$ cat src/rtl/eth_sw_pkg.sv
// Shared definitions for the Ethernet switch egress path.
// Holds the TX arbiter state codes, the default data-path parameters and a
// small helper that sizes requester index fields.
package eth_sw_pkg;

  localparam int unsigned DEF_DATA_WIDTH = 8;
  localparam int unsigned DEF_NUM_REQ    = 3;
  // 6 cycles TX pipeline drain + 12 inter-frame gap + 2 margin
  localparam int unsigned DEF_IFG        = 20;
  localparam int unsigned DEF_MAX_LEN    = 1522;

  localparam int unsigned STATE_W = 2;

  // Codes are observed by the TX port CRC checker, so they are fixed.
  typedef enum logic [STATE_W-1:0] {
    ST_IDLE         = 2'b00,
    ST_FORM_REQUEST = 2'b01,
    ST_XFER         = 2'b10,
    ST_GAP          = 2'b11
  } tx_state_e;

  // Width of an index field able to address n requesters (at least 1 bit).
  function automatic int unsigned idx_width(input int unsigned n);
    return (n > 1) ? $clog2(n) : 1;
  endfunction

endpackage

$ cat src/rtl/rr_pick.sv
// Combinational round-robin picker.
// Searches req starting at ptr+1 and wrapping, returning the first set bit.
// Ports:
//   req          - request vector, one bit per requester
//   ptr          - index of the requester served last
//   winner_c     - one-hot winner (all zero when no request)
//   winner_idx_c - binary index of the winner
//   found_c      - at least one request present
module rr_pick
  import eth_sw_pkg::*;
#(
  parameter int unsigned pNUM_REQ = DEF_NUM_REQ,
  parameter int unsigned pIDX_W   = idx_width(DEF_NUM_REQ)
) (
  input  logic [pNUM_REQ-1:0] req,
  input  logic [pIDX_W-1:0]   ptr,
  output logic [pNUM_REQ-1:0] winner_c,
  output logic [pIDX_W-1:0]   winner_idx_c,
  output logic                found_c
);

  // Candidate = ptr + off (1..N), wrapped by a single subtraction since the
  // sum is always below 2*N.
  always_comb begin
    int unsigned cand;
    logic [pIDX_W-1:0] cand_idx;
    cand         = 0;
    cand_idx     = '0;
    winner_c     = '0;
    winner_idx_c = '0;
    found_c      = 1'b0;
    for (int unsigned off = 1; off <= pNUM_REQ; off++) begin
      cand = 32'(ptr) + off;
      if (cand >= pNUM_REQ) begin
        cand = cand - pNUM_REQ;
      end
      cand_idx = pIDX_W'(cand);
      if (!found_c && req[cand_idx]) begin
        found_c            = 1'b1;
        winner_idx_c       = cand_idx;
        winner_c[cand_idx] = 1'b1;
      end
    end
  end

endmodule

$ cat src/rtl/tx_port_arbiter.sv
// Egress TX port arbiter: shares one TX port between pNUM_REQ ingress
// requesters, one whole frame at a time, with round-robin fairness and a
// fixed idle gap after every frame.
// Ports:
//   i_clk, i_rst      - clock, synchronous active-high reset
//   i_req             - per-requester frame-ready request
//   i_data            - flattened per-requester bytes, requester k in slice k
//   i_valid, i_last   - per-requester byte valid / last-byte marker
//   o_grant           - one-hot grant (zero when nobody owns the port)
//   o_TX_data_valid   - byte valid to the TX port
//   o_TX_finish       - single-cycle end-of-frame pulse
//   o_data_TX         - byte to the TX port (zero when not valid)
//   o_state           - current state code for the CRC checker
//   o_busy            - high in every state except IDLE
//   o_err_len         - single-cycle pulse on oversize-frame abort
module tx_port_arbiter
  import eth_sw_pkg::*;
#(
  parameter int unsigned pDATA_WIDTH = DEF_DATA_WIDTH,
  parameter int unsigned pNUM_REQ    = DEF_NUM_REQ,
  parameter int unsigned pIFG        = DEF_IFG,
  parameter int unsigned pMAX_LEN    = DEF_MAX_LEN
) (
  input  logic                            i_clk,
  input  logic                            i_rst,
  input  logic [pNUM_REQ-1:0]             i_req,
  input  logic [pNUM_REQ*pDATA_WIDTH-1:0] i_data,
  input  logic [pNUM_REQ-1:0]             i_valid,
  input  logic [pNUM_REQ-1:0]             i_last,
  output logic [pNUM_REQ-1:0]             o_grant,
  output logic                            o_TX_data_valid,
  output logic                            o_TX_finish,
  output logic [pDATA_WIDTH-1:0]          o_data_TX,
  output logic [STATE_W-1:0]              o_state,
  output logic                            o_busy,
  output logic                            o_err_len
);

  localparam int unsigned IDX_W  = idx_width(pNUM_REQ);
  localparam int unsigned BEAT_W = $clog2(pMAX_LEN + 1);
  localparam int unsigned GAP_W  = $clog2(pIFG + 1);

  tx_state_e            state_q, state_d;
  logic [IDX_W-1:0]     idx_q, idx_d;
  logic [IDX_W-1:0]     ptr_q, ptr_d;
  logic [BEAT_W-1:0]    beat_q, beat_d;
  logic [GAP_W-1:0]     gap_q, gap_d;

  logic [pNUM_REQ-1:0]    grant_d;
  logic                   dv_d;
  logic                   fin_d;
  logic [pDATA_WIDTH-1:0] data_d;
  logic                   busy_d;
  logic                   err_d;

  logic [pNUM_REQ-1:0]    pick_grant_c;
  logic [IDX_W-1:0]       pick_idx_c;
  logic                   pick_found_c;

  logic [pDATA_WIDTH-1:0] data_arr [pNUM_REQ];
  logic                   sel_valid_c;
  logic                   sel_last_c;
  logic [pDATA_WIDTH-1:0] sel_data_c;

  // Unflatten the byte bus so the granted requester is a plain array select.
  for (genvar g = 0; g < pNUM_REQ; g++) begin : g_unpack
    assign data_arr[g] = i_data[g*pDATA_WIDTH +: pDATA_WIDTH];
  end

  // Only the granted requester's strobes reach the datapath.
  assign sel_valid_c = i_valid[idx_q];
  assign sel_last_c  = i_last[idx_q];
  assign sel_data_c  = data_arr[idx_q];

  rr_pick #(
    .pNUM_REQ (pNUM_REQ),
    .pIDX_W   (IDX_W)
  ) u_rr_pick (
    .req          (i_req),
    .ptr          (ptr_q),
    .winner_c     (pick_grant_c),
    .winner_idx_c (pick_idx_c),
    .found_c      (pick_found_c)
  );

  // Next-state and next-output logic.
  always_comb begin
    state_d = state_q;
    idx_d   = idx_q;
    ptr_d   = ptr_q;
    beat_d  = beat_q;
    gap_d   = gap_q;
    grant_d = o_grant;
    dv_d    = 1'b0;
    fin_d   = 1'b0;
    data_d  = '0;
    err_d   = 1'b0;

    unique case (state_q)
      ST_IDLE: begin
        if (pick_found_c) begin
          idx_d   = pick_idx_c;
          grant_d = pick_grant_c;
          state_d = ST_FORM_REQUEST;
        end
      end

      // Requester must still want the port one cycle after the pick;
      // a withdrawn request leaves the pointer where it was.
      ST_FORM_REQUEST: begin
        if (i_req[idx_q]) begin
          beat_d  = '0;
          state_d = ST_XFER;
        end else begin
          grant_d = '0;
          state_d = ST_IDLE;
        end
      end

      ST_XFER: begin
        if (sel_valid_c) begin
          dv_d   = 1'b1;
          data_d = sel_data_c;
          beat_d = beat_q + BEAT_W'(1);
          // The beat being accepted is number beat_q+1; reaching the limit
          // without a last marker aborts the frame on that same beat.
          if (sel_last_c || (beat_q == BEAT_W'(pMAX_LEN - 1))) begin
            fin_d   = 1'b1;
            err_d   = !sel_last_c;
            grant_d = '0;
            ptr_d   = idx_q;
            gap_d   = '0;
            state_d = ST_GAP;
          end
        end
      end

      // Requests are not looked at until the gap has fully elapsed.
      ST_GAP: begin
        if (gap_q == GAP_W'(pIFG - 1)) begin
          gap_d   = '0;
          state_d = ST_IDLE;
        end else begin
          gap_d = gap_q + GAP_W'(1);
        end
      end

      default: begin
        state_d = ST_IDLE;
        grant_d = '0;
      end
    endcase

    busy_d = (state_d != ST_IDLE);
  end

  // State, counters and registered outputs.
  always_ff @(posedge i_clk) begin
    if (i_rst) begin
      state_q         <= ST_IDLE;
      idx_q           <= '0;
      ptr_q           <= IDX_W'(pNUM_REQ - 1);
      beat_q          <= '0;
      gap_q           <= '0;
      o_grant         <= '0;
      o_TX_data_valid <= 1'b0;
      o_TX_finish     <= 1'b0;
      o_data_TX       <= '0;
      o_busy          <= 1'b0;
      o_err_len       <= 1'b0;
    end else begin
      state_q         <= state_d;
      idx_q           <= idx_d;
      ptr_q           <= ptr_d;
      beat_q          <= beat_d;
      gap_q           <= gap_d;
      o_grant         <= grant_d;
      o_TX_data_valid <= dv_d;
      o_TX_finish     <= fin_d;
      o_data_TX       <= data_d;
      o_busy          <= busy_d;
      o_err_len       <= err_d;
    end
  end

  assign o_state = state_q;

endmodule

$ cat config.mk
export PLATFORM = asap7
export DESIGN_NAME = tx_port_arbiter
export DESIGN_NICKNAME = d
export VERILOG_FILES = /design/src/rtl/eth_sw_pkg.sv /design/src/rtl/rr_pick.sv /design/src/rtl/tx_port_arbiter.sv
export SDC_FILE = /design/constraint.sdc
export NUM_CORES = 1
export LEC_CHECK = 0
export BUFFER_PORTS_ARGS = -buffer_cell BUFx2_ASAP7_75t_R
export CORE_ASPECT_RATIO = 1.75
export CORE_MARGIN = 1.5
export CORE_UTILIZATION = 55
export CORNER = BC
export CTS_CLUSTER_SIZE = 25
export DETAILED_ROUTE_END_ITERATION = 8
export GPL_TIMING_DRIVEN = 0
export HOLD_SLACK_MARGIN = 5.0
export MAX_ROUTING_LAYER = M5
export PLACE_DENSITY = 0.81
export RECOVER_POWER = 25
export SLEW_MARGIN = 0
export SYNTH_ARGS = -nofsm -noshare
export SYNTH_HDL_FRONTEND = slang
export SYNTH_SLANG_ARGS = --single-unit
$ cat constraint.sdc
# times in ps, capacitances in fF
create_clock -name i_clk -period 390 [get_ports i_clk]
set_clock_uncertainty 5 [all_clocks]
set_input_delay 58.5 -clock i_clk [delete_from_list [all_inputs] [get_ports i_clk]]
set_output_delay 58.5 -clock i_clk [all_outputs]
set_load 2 [all_outputs]
$ cat asap7_excerpts/config.mk
# From asap7/config.mk (excerpt)
# A value set with ?= is a default, which the design's own settings replace.
export DONT_USE_CELLS          = *x1p*_ASAP7* *xp*_ASAP7*
export DONT_USE_CELLS          += SDF* ICG*
export IO_PLACER_H             ?= M4
export IO_PLACER_V             ?= M5
export MIN_ROUTING_LAYER       ?= M2
export MIN_CLK_ROUTING_LAYER   ?= M4
export MAX_ROUTING_LAYER       ?= M7
$ cat asap7_excerpts/tech.lef
# From asap7/lef/asap7_tech_1x_201209.lef (excerpt)
LAYER M1
  TYPE ROUTING ;
  DIRECTION VERTICAL ;
  PITCH 0.036 ;
  WIDTH 0.018 ;
END M1
LAYER M2
  TYPE ROUTING ;
  DIRECTION HORIZONTAL ;
  WIDTH 0.018 ;
  PITCH 0.045 0.036 ;
END M2
LAYER M3
  TYPE ROUTING ;
  DIRECTION VERTICAL ;
  PITCH 0.036 ;
  WIDTH 0.018 ;
END M3
LAYER M4
  TYPE ROUTING ;
  DIRECTION HORIZONTAL ;
  PITCH 0.048 ;
  WIDTH 0.024 ;
END M4
LAYER M5
  TYPE ROUTING ;
  DIRECTION VERTICAL ;
  PITCH 0.048 ;
  WIDTH 0.024 ;
END M5
LAYER M6
  TYPE ROUTING ;
  DIRECTION HORIZONTAL ;
  PITCH 0.064 ;
  WIDTH 0.032 ;
END M6
LAYER M7
  TYPE ROUTING ;
  DIRECTION VERTICAL ;
  PITCH 0.064 ;
  WIDTH 0.032 ;
  TYPE ROUTING ;
  DIRECTION VERTICAL ;
END M7
# From asap7/lef/asap7sc7p5t_28_R_1x_220121a.lef (excerpt)
SITE asap7sc7p5t
  CLASS CORE ;
  SIZE 0.054 BY 0.270 ;
END asap7sc7p5t
$ cat asap7_excerpts/setRC.tcl
# From asap7/setRC.tcl (excerpt)
# Resistance in kohm and capacitance in fF, per um of wire. Final timing uses extracted values instead.
set_layer_rc -layer M2 -resistance 4.62311E-02 -capacitance 1.84542E-01
set_layer_rc -layer M3 -resistance 3.63251E-02 -capacitance 1.53955E-01
set_layer_rc -layer M4 -resistance 2.03083E-02 -capacitance 1.89434E-01
set_layer_rc -layer M5 -resistance 1.93005E-02 -capacitance 1.71593E-01
set_layer_rc -layer M6 -resistance 1.18619E-02 -capacitance 1.76146E-01
set_layer_rc -layer M7 -resistance 1.25311E-02 -capacitance 1.47030E-01
set_wire_rc -signal -resistance 3.23151E-02 -capacitance 1.73323E-01
set_wire_rc -clock -resistance 5.13971E-02 -capacitance 1.44549E-01
$ cat asap7_excerpts/cells.lib
/* Parts of the Liberty data used for synthesis and timing (excerpt, values as in the source).
   Cells: for some kinds of gate, the type with the most instances after synthesis. It also covers
   part of the worst setup path after layout. Some of that path's arcs have their delay table, with
   only the index points near the path's slews and loads. Of an arc's conditions, only those that
   set its delay on the path are kept. The other tables are samples, cut to their first index
   points. Units and nominal conditions, the same in each file, are given once. Everything else is
   left out. */
/* asap7/lib/NLDM/asap7sc7p5t_AO_RVT_FF_nldm_211120.lib.gz */
library (asap7sc7p5t_AO_RVT_FF_nldm_211120) {
  delay_model : table_lookup;
  capacitive_load_unit (1,ff);
  leakage_power_unit : "1pW";
  time_unit : "1ps";
  voltage_unit : "1V";
  nom_temperature : 0;
  nom_voltage : 0.77;
  operating_conditions (PVT_0P77V_0C) {
    process : 1;
    temperature : 0;
    voltage : 0.77;
  }
  lu_table_template (delay_template_7x7_x1) {
    variable_1 : input_net_transition;
    variable_2 : total_output_net_capacitance;
  }
  cell (AO22x2_ASAP7_75t_R) {
    area : 0.1458;
    pin (Y) {
      direction : output;
      function : "(A1 * A2) + (B1 * B2)";
      max_capacitance : 92.16;
      timing () {
        related_pin : "B1";
        timing_sense : positive_unate;
        timing_type : combinational;
        when : "(!A1 * A2 * B2)";
        cell_fall (delay_template_7x7_x1) {
          index_1 ("10, 20");
          index_2 ("2.88, 5.76");
          values ( \
            "22.7792, 26.9496", \
            "25.9572, 30.1263" \
          );
        }
      }
    }
    pin (A1) {
      direction : input;
      capacitance : 0.572704;
      rise_capacitance : 0.572704;
      fall_capacitance : 0.572347;
    }
    pin (A2) {
      direction : input;
      capacitance : 0.622443;
      rise_capacitance : 0.615006;
      fall_capacitance : 0.622443;
    }
    pin (B1) {
      direction : input;
      capacitance : 0.609381;
      rise_capacitance : 0.609381;
      fall_capacitance : 0.601837;
    }
    pin (B2) {
      direction : input;
      capacitance : 0.648766;
      rise_capacitance : 0.648766;
      fall_capacitance : 0.64873;
    }
  }
}
/* asap7/lib/NLDM/asap7sc7p5t_INVBUF_RVT_FF_nldm_220122.lib.gz */
library (asap7sc7p5t_INVBUF_RVT_FF_nldm_211120) {
  lu_table_template (delay_template_7x7_x1) {
    variable_1 : input_net_transition;
    variable_2 : total_output_net_capacitance;
  }
  cell (BUFx6f_ASAP7_75t_R) {
    area : 0.1458;
    pin (Y) {
      direction : output;
      function : "A";
      max_capacitance : 184.32;
      timing () {
        related_pin : "A";
        timing_sense : positive_unate;
        timing_type : combinational;
        cell_fall (delay_template_7x7_x1) {
          index_1 ("20, 40, 80");
          index_2 ("2.88, 5.76, 11.52");
          values ( \
            "16.4406, 18.0847, 20.795", \
            "20.8547, 22.59, 25.426", \
            "27.0463, 28.9333, 31.9833" \
          );
        }
      }
    }
    pin (A) {
      direction : input;
      capacitance : 1.33316;
      rise_capacitance : 1.33316;
      fall_capacitance : 1.32962;
    }
  }
  cell (INVx1_ASAP7_75t_R) {
    area : 0.04374;
    leakage_power () {
      value : 32.6162;
    }
    pin (Y) {
      direction : output;
      function : "!A";
      max_capacitance : 46.08;
    }
    pin (A) {
      direction : input;
      capacitance : 0.683716;
      rise_capacitance : 0.683678;
      fall_capacitance : 0.683716;
    }
  }
}
/* asap7/lib/NLDM/asap7sc7p5t_SIMPLE_RVT_FF_nldm_211120.lib.gz */
library (asap7sc7p5t_SIMPLE_RVT_FF_nldm_250407) {
  lu_table_template (delay_template_7x7) {
    variable_1 : input_net_transition;
    variable_2 : total_output_net_capacitance;
  }
  cell (AND2x2_ASAP7_75t_R) {
    area : 0.08748;
    cell_leakage_power : 91.3895;
    leakage_power () {
      value : 91.3895;
    }
    pin (Y) {
      direction : output;
      function : "(A * B)";
      max_capacitance : 92.16;
      timing () {
        related_pin : "B";
        timing_sense : positive_unate;
        timing_type : combinational;
        cell_rise (delay_template_7x7) {
          index_1 ("5, 10");
          index_2 ("1.44, 2.88");
          values ( \
            "14.5526, 17.064", \
            "16.0074, 18.5079" \
          );
        }
      }
    }
    pin (A) {
      direction : input;
      capacitance : 0.565527;
      rise_capacitance : 0.565527;
      fall_capacitance : 0.554236;
    }
    pin (B) {
      direction : input;
      capacitance : 0.577011;
      rise_capacitance : 0.576139;
      fall_capacitance : 0.577011;
    }
  }
}
/* asap7/lib/NLDM/asap7sc7p5t_SEQ_RVT_FF_nldm_220123.lib */
library (asap7sc7p5t_SEQ_RVT_FF_nldm_220123) {
  lu_table_template (delay_template_7x7) {
    variable_1 : input_net_transition;
    variable_2 : total_output_net_capacitance;
  }
  power_lut_template (passive_power_template_7x1) {
    variable_1 : input_transition_time;
  }
  cell (DFFHQNx1_ASAP7_75t_R) {
    area : 0.2916;
    leakage_power () {
      value : 150.698;
    }
    pin (QN) {
      direction : output;
      function : "IQN";
      max_capacitance : 46.08;
      timing () {
        related_pin : "CLK";
        timing_sense : non_unate;
        timing_type : rising_edge;
        cell_fall (delay_template_7x7) {
          index_1 ("20, 40, 80");
          index_2 ("2.88, 5.76, 11.52");
          values ( \
            "45.8049, 54.6668, 69.46", \
            "49.7248, 58.5865, 73.3693", \
            "54.8955, 63.7651, 78.5317" \
          );
        }
      }
    }
    pin (CLK) {
      direction : input;
      capacitance : 0.52201;
      rise_capacitance : 0.517449;
      fall_capacitance : 0.52201;
      internal_power () {
        when : "(!D * !QN)";
        fall_power (passive_power_template_7x1) {
          index_1 ("5, 10");
          values ( \
            "0.729938, 0.724046" \
          );
        }
      }
    }
    pin (D) {
      direction : input;
      capacitance : 0.62135;
      rise_capacitance : 0.62135;
      fall_capacitance : 0.619256;
    }
    ff (IQN,IQNN) {
      clocked_on : "CLK";
      next_state : "!D";
    }
  }
}
Word level (Yosys, flattened, before mapping)
Index checks and enable logic that the tools add are counted.
- output and inout bits: 17
- register bits: 37
- logic and storage cells: 121
- order comparisons: 11
- equal/unequal tests: 10
- add/sub/neg operators: 8
- mux-type cells: 53
- bitwise logic cells: 6
- reductions and logical operators: 22
- operators with widths (cell ; count):
    $mux W11 ; 2
    $mux W2 ; 11
    $pmux W11 S2 ; 1
    $mux W3 ; 7
    $bmux W8 S2 ; 1
    $mux W8 ; 2
    $mux W5 ; 3
    $mux W1 ; 14
    $bmux W1 S2 ; 6
    $lt A2 B3 Y1 const B ; 4
    $add A11 B1 Y11 const B ; 1
    $eq A11 B11 Y1 const B ; 1
    $ne A2 B2 Y1 const B ; 5
    $pmux W5 S2 ; 1
    $ge A3 B2 Y1 const B ; 3
    $pmux W3 S3 ; 1
    $reduce_and A3 Y1 ; 3
    $pmux W2 S4 ; 1
    $add A2 B2 Y3 const B ; 2
    $demux W1 S2 ; 3
    $ge A2 B1 Y1 const B ; 3
    $or A3 B3 Y3 ; 2
    $reduce_bool A2 Y1 ; 3
    $sub A2 B2 Y2 const B ; 3
    18 further kinds ; 27

Longest topological paths before layout
- depth after elaboration: 15
- gate-level depth with buffers: 8
- mapped depth without buffers: 6

Modules after synthesis
Synthesis repeated with hierarchy kept, for this count alone.
- cells, all modules: 250
- area total of the unflattened synthesis: 30.603 µm²
- modules (own cells, without submodules) (module ; area each (µm²) ; sequential area each (µm²) ; cells each ; instances):
    tx_port_arbiter ; 29.218 ; 10.789 ; 235 ; 1
    rr_pick ; 1.385 ; 0.000 ; 15 ; 1

Least setup slack after synthesis
No wires, ideal clock.
- path kind: in2reg
- start: input port i_valid[0]
- end: register beat_q[3]
- path slack: 181.2 ps
- path buffers: 1
- cell stages on the path: 7
- arrival time: 193.7 ps
- path through: AND2x2 AO21x1 AO22x2 AOI22x1 BUFx6f OAI21x1 OA211x2
- longest elaborated chain between the ends: 4
- RTL lines (what ; RTL line ; source):
    start: declaration ; tx_port_arbiter.sv:28 ; input logic [pNUM_REQ-1:0] i_valid,
    $bmux W1 S2 ; tx_port_arbiter.sv:71 ; assign sel_valid_c = i_valid[idx_q];
    $mux W1 (implied by the code) ; tx_port_arbiter.sv:71 ;
    $ne A2 B2 Y1 (no source line) ; - ;
    $reduce_and A3 Y1 (no source line) ; - ;
    end signal: assignment ; tx_port_arbiter.sv:175 ; beat_q <= beat_d;
    end: declaration ; tx_port_arbiter.sv:46 ; logic [BEAT_W-1:0] beat_q, beat_d;
Every way passes these cells. The select of a mux whose other input is x is not followed.
A chain may end at the register's enable or synchronous reset.

Worst setup path in the final report
- start: register idx_q[0]
- end: register beat_q[0]
- longest elaborated chain between the ends: 4
- elaborated cells on any way between the ends: 7
- classes of those cells: eq/ne (2); mux (4); reduce/logical (1)
- RTL lines (what ; RTL line ; source):
    start: declaration ; tx_port_arbiter.sv:44 ; logic [IDX_W-1:0] idx_q, idx_d;
    start signal: assignment ; tx_port_arbiter.sv:173 ; idx_q <= idx_d;
    $bmux W1 S2, on equally long branches ; tx_port_arbiter.sv:111, tx_port_arbiter.sv:71 ;
    $mux W1, on equally long branches ; tx_port_arbiter.sv:111, tx_port_arbiter.sv:71 ;
    $ne A2 B2 Y1 (no source line) ; - ;
    $reduce_and A3 Y1 (no source line) (*) ; - ;
Mark *: on every way between the ends. The rest lies on a longest branch, timed or not. The select of a mux whose other input is x is not followed.

The excerpt's cells in the synthesized netlist
- cells by type (cell ; count ; area of all instances (µm²)):
    DFFHQNx1 ; 37 ; 10.789
    INVx1 ; 35 ; 1.531
    AND2x2 ; 25 ; 2.187
    AO22x2 ; 2 ; 0.292
    BUFx6f ; 2 ; 0.292
    other types (25) ; 148 ; 15.265
    total ; 249 ; 30.356

Slew, load and delay along the final worst setup path
Loads are pin plus wire capacitance. Wire resistance can move a delay away from a plain table lookup.
- path kind: reg2reg
- clock arrival at the launching flip-flop: 38.2 ps
- arc by arc (cell ; pins ; transitions ; input wire delay (ps) ; input slew (ps) ; fanout ; load (fF) ; cell delay (ps)):
    DFFHQNx1 ; CLK->QN ; rise->fall ; 0.0 ; 24.6 ; 4 ; 3.62 ; 48.8
    BUFx6f ; A->Y ; fall->fall ; 0.3 ; 29.2 ; 10 ; 7.20 ; 20.5
    AND2x4 ; A->Y ; fall->fall ; 0.5 ; 10.9 ; 1 ; 0.68 ; 14.6
    AO21x1 ; B->Y ; fall->fall ; 0.0 ; 4.5 ; 2 ; 1.49 ; 17.1
    AO22x2 ; B1->Y ; fall->fall ; 0.2 ; 11.2 ; 3 ; 3.35 ; 23.6
    AOI22x1 ; B2->Y ; fall->rise ; 0.4 ; 14.2 ; 7 ; 6.72 ; 26.1
    BUFx6f ; A->Y ; rise->rise ; 1.1 ; 47.0 ; 10 ; 10.25 ; 23.2
    AO21x1 ; A2->Y ; rise->rise ; 1.4 ; 15.9 ; 1 ; 0.68 ; 14.9
    AND2x2 ; B->Y ; rise->rise ; 0.0 ; 7.6 ; 1 ; 0.72 ; 14.0
- arrival time: 245.2 ps
- required time: 414.9 ps
- path slack: 169.8 ps

==> results_dict.tcl <==
set metrics [dict create \
    clk_latency_ps 38 \
    fin_util_pct 69.6 \
    netlist_area_um2 30.4 \
    avgSynthCellArea_um2 0.122 \
    pwr-share-comb_pct 35.0 \
    fmaxAchievable_mhz 4540 \
    seqCellArea_um2 10.8 \
    dieArea_um2 110 \
    pre_cts_slack_ps 157 \
    slew_viol_final 0 \
    fin_crit_sh_pct 56.5 \
    wl_um 579 \
    finalWeightedCongestion 0.582 \
    grt_max_degree 11 \
    synth_area_leaders "DFFHQNx1 (36%), AND2x2 (7.2%), AO21x1 (6.3%)" \
    cp-start-kind "flop" \
    numCtsBuffers 5 \
    num_rows 35 \
    port_buffers 50 \
    final_area_um2 36.6 \
    ys_ff_latch 37 \
    hold_path.class "primary input to flop" \
    outcome "finished clean" \
    yosysSeqAreaShare_pct 35.5 \
    cts.clk_slew.worst_paths_ps 25 \
    slew_headroom_pct 85.3 \
    r2r_start "idx_q[0]" \
    ioPinCount 52 \
    cp_slowest_cell "DFFHQNx1" \
    start_util_pct 57.8 \
    multiInputGateArea_um2 16.9 \
    dpl.hpwl_um 481 \
    post_drt_wl_per_cell_um 1.54 \
    synthCells 249 \
    nets 341 \
    grt_pass1_wl_um 942 \
    synth_cell_types 30 \
    r2r_slack_ps 170 \
    grt_util_all_layers_pct 8.39 \
    num-fill-cells 299 \
    critPathMaxStageDelay_ps 49 \
    worst_slew_pin_slew_ps 47.0 \
    syn_nets 284 \
    ff2ff_path_depth 8 \
    cap_violations 0 \
    switching_power_uw 117 \
    finalCriticalPeriod_ps 220 \
    die_w_um 8.62 \
    crit_chain "BUFx6f, AND2x4, AO21x1, AO22x2, AOI22x1, BUFx6f, AO21x1, AND2x2" \
    die_h_um 12.8 \
    h-tree-depth 2 \
    cts_setup_buffers 0 \
    crit_start "idx_q[0]" \
    overflow 0 \
    power_frac_clock_pct 20.1 \
    worstSetupEndpoint "beat_q[0]" \
    timing_hold_violations_final 0 \
    antenna_left 0 \
    post-synth-top-area-cell "DFFHQNx1" \
    drtIter0Drc 19 \
    cts_buffer_depth 2 \
    cts_hold_buffers 0 \
    fp.coreArea_um2 52.6 \
    synth_top_cell_area_share_pct 35.5 \
    internal_power_uw 244 \
    path_max_fanout 10 \
    power.leakage_nw 21.9 \
    grt_setup_unrepaired "no" \
    seqPwrFrac_pct 44.9 \
    root_buffer "BUFx2" \
    yosysWarnings 1 \
    pwr_density_cell_nw_per_um2 9840 \
    setup_ws_ps 170 \
    cts_tree "done" \
    setup_viol 0 \
    grt_pass1_vias 2257 \
    cp_data_arrival_time_ps 245 \
    swShare_pct 32.4 \
    syn_to_final_growth_pct 20.6 \
    diodes 0 \
    path_class "flop to flop" \
    vias 2286 \
    drive_gt1_share_pct 39.9 \
    setup.worst_path.end_class "flop" \
    rr_endpoint "beat_q[0]" \
    cts_resized 0 \
    avgViaCountPerCell 6.08 \
    clock_sinks 37 \
    finalPower_uw 360 \
    drc_errors 0 \
    timing.setup.tns_ps 0 \
    drt_first_pass_iters 2 \
    placed_cell_area_um2 36.0 \
    crit_required_ps 415 \
    ir_drop_mv 3.46 \
]
-- cells by family after synthesis --
family,share of synthesized area (%)
simple gates,26.9
compound gates,28.8
buf+inv,8.74
flops,35.5
-- final cells by class --
| cell class | instances | area share (%) |
|---|---|---|
| flip-flops and latches | 37 | 29.5 |
| clock buffers | 7 | 1.51 |
| plain buffers | 13 | 3.07 |
| inverters | 35 | 4.18 |
| well taps | 70 | 5.58 |
| repair buffers | 50 | 9.96 |
| multi-input cells | 164 | 46.2 |
-- routing by layer --
| layer | vias to the layer above | wire length, µm | part of all wire (%) | track usage, % |
|---|---|---|---|---|
| M1 | 974 | - | - | - |
| M2 | 1169 | 197 | 34 | 11.1 |
| M3 | 102 | 299 | 52 | 14.4 |
| M4 | 41 | 35 | 6.0 | 1.99 |
| M5 | 0 | 47 | 8.1 | 3.78 |
| M6 | 0 | 0 | 0 | - |
| M7 | - | 0 | 0 | - |
-- layout by cell type (no fill, tap or decap), types with 3 or more instances in the layout --
| cell type | count |
|---|---|
| OR3x1 | 16 |
| OR2x2 | 7 |
| OR4x1 | 8 |
| NOR2x1 | 10 |
| AND3x1 | 7 |
| AOI22x1 | 3 |
| OA21x2 | 4 |
| INVx1 | 35 |
| AO22x1 | 9 |
| AND2x2 | 25 |
| AO21x1 | 22 |
| AO32x1 | 4 |
| DFFHQNx1 | 37 |
| OA211x2 | 9 |
| BUFx2 | 65 |
| NAND2x1 | 10 |
| OAI21x1 | 13 |
-- power by group through the flow --
stage	sequential (mW)	combinational [mW]	clock (mW)
5_1_grt	0.163	0.132	0.0767
6_report	0.162	0.126	0.0724
3_3_place_gp	0.168	0.125	0
4_1_cts	0.162	0.126	0.0730
2_1_floorplan	0.167	0.103	0
3_5_place_dp	0.168	0.126	0
-- through the flow --
stage                     instances  hold slack, ps
final                           376            32.2
after global routing            376            31.9
after CTS                       376            32.0
after detailed placement        369            36.2
after global placement          369            36.4
after floorplan                 249            33.8
-- worst max-delay path, delay by kind of cell, from the launching register on --
kind / cells / cell delay (ps)
flops: 1 / 49
simple gates: 2 / 29
compound gates: 4 / 82
buf+inv: 2 / 44
-- synthesized netlist by cell type --
cell / number
OR2x2: 7
AO211x2: 1
INVx1: 35
AO21x1: 22
AND2x4: 2
OR3x1: 16
BUFx6f: 2
AOI211x1: 2
AND4x1: 1
AOI22x1: 3
OA22x2: 1
OR5x1: 2
AO221x1: 2
AOI221x1: 1
AO32x1: 4
NAND2x1: 10
AO22x1: 9
DFFHQNx1: 37
OAI21x1: 13
OR4x1: 8
AND2x2: 25
BUFx2: 9
NOR2x1: 10
AND2x6: 1
AOI21x1: 2
OA211x2: 9
BUFx3: 2
AO22x2: 2
OA21x2: 4
AND3x1: 7
-- how the worst min path moves through the flow --
stage                   start          end  slack (ps)  cells past startpoint
floorplan           beat_q[7]    beat_q[7]          34                      1
global placement    beat_q[7]    beat_q[7]          36                      1
detailed placement  beat_q[7]    beat_q[7]          36                      1
CTS                     i_rst  o_TX_finish          32                      2
global route            i_rst  o_TX_finish          32                      2
finish                  i_rst  o_TX_finish          32                      2
-- flip-flops by register name, summed over array words and instances (netlist names) --
register         count
idx_q                2
o_data_TX            8
gap_q                5
beat_q              11
o_state              2
o_err_len            1
ptr_q                2
o_TX_finish          1
o_busy               1
o_TX_data_valid      1
o_grant              3
Note: power is estimated with default switching activity, not from simulation.
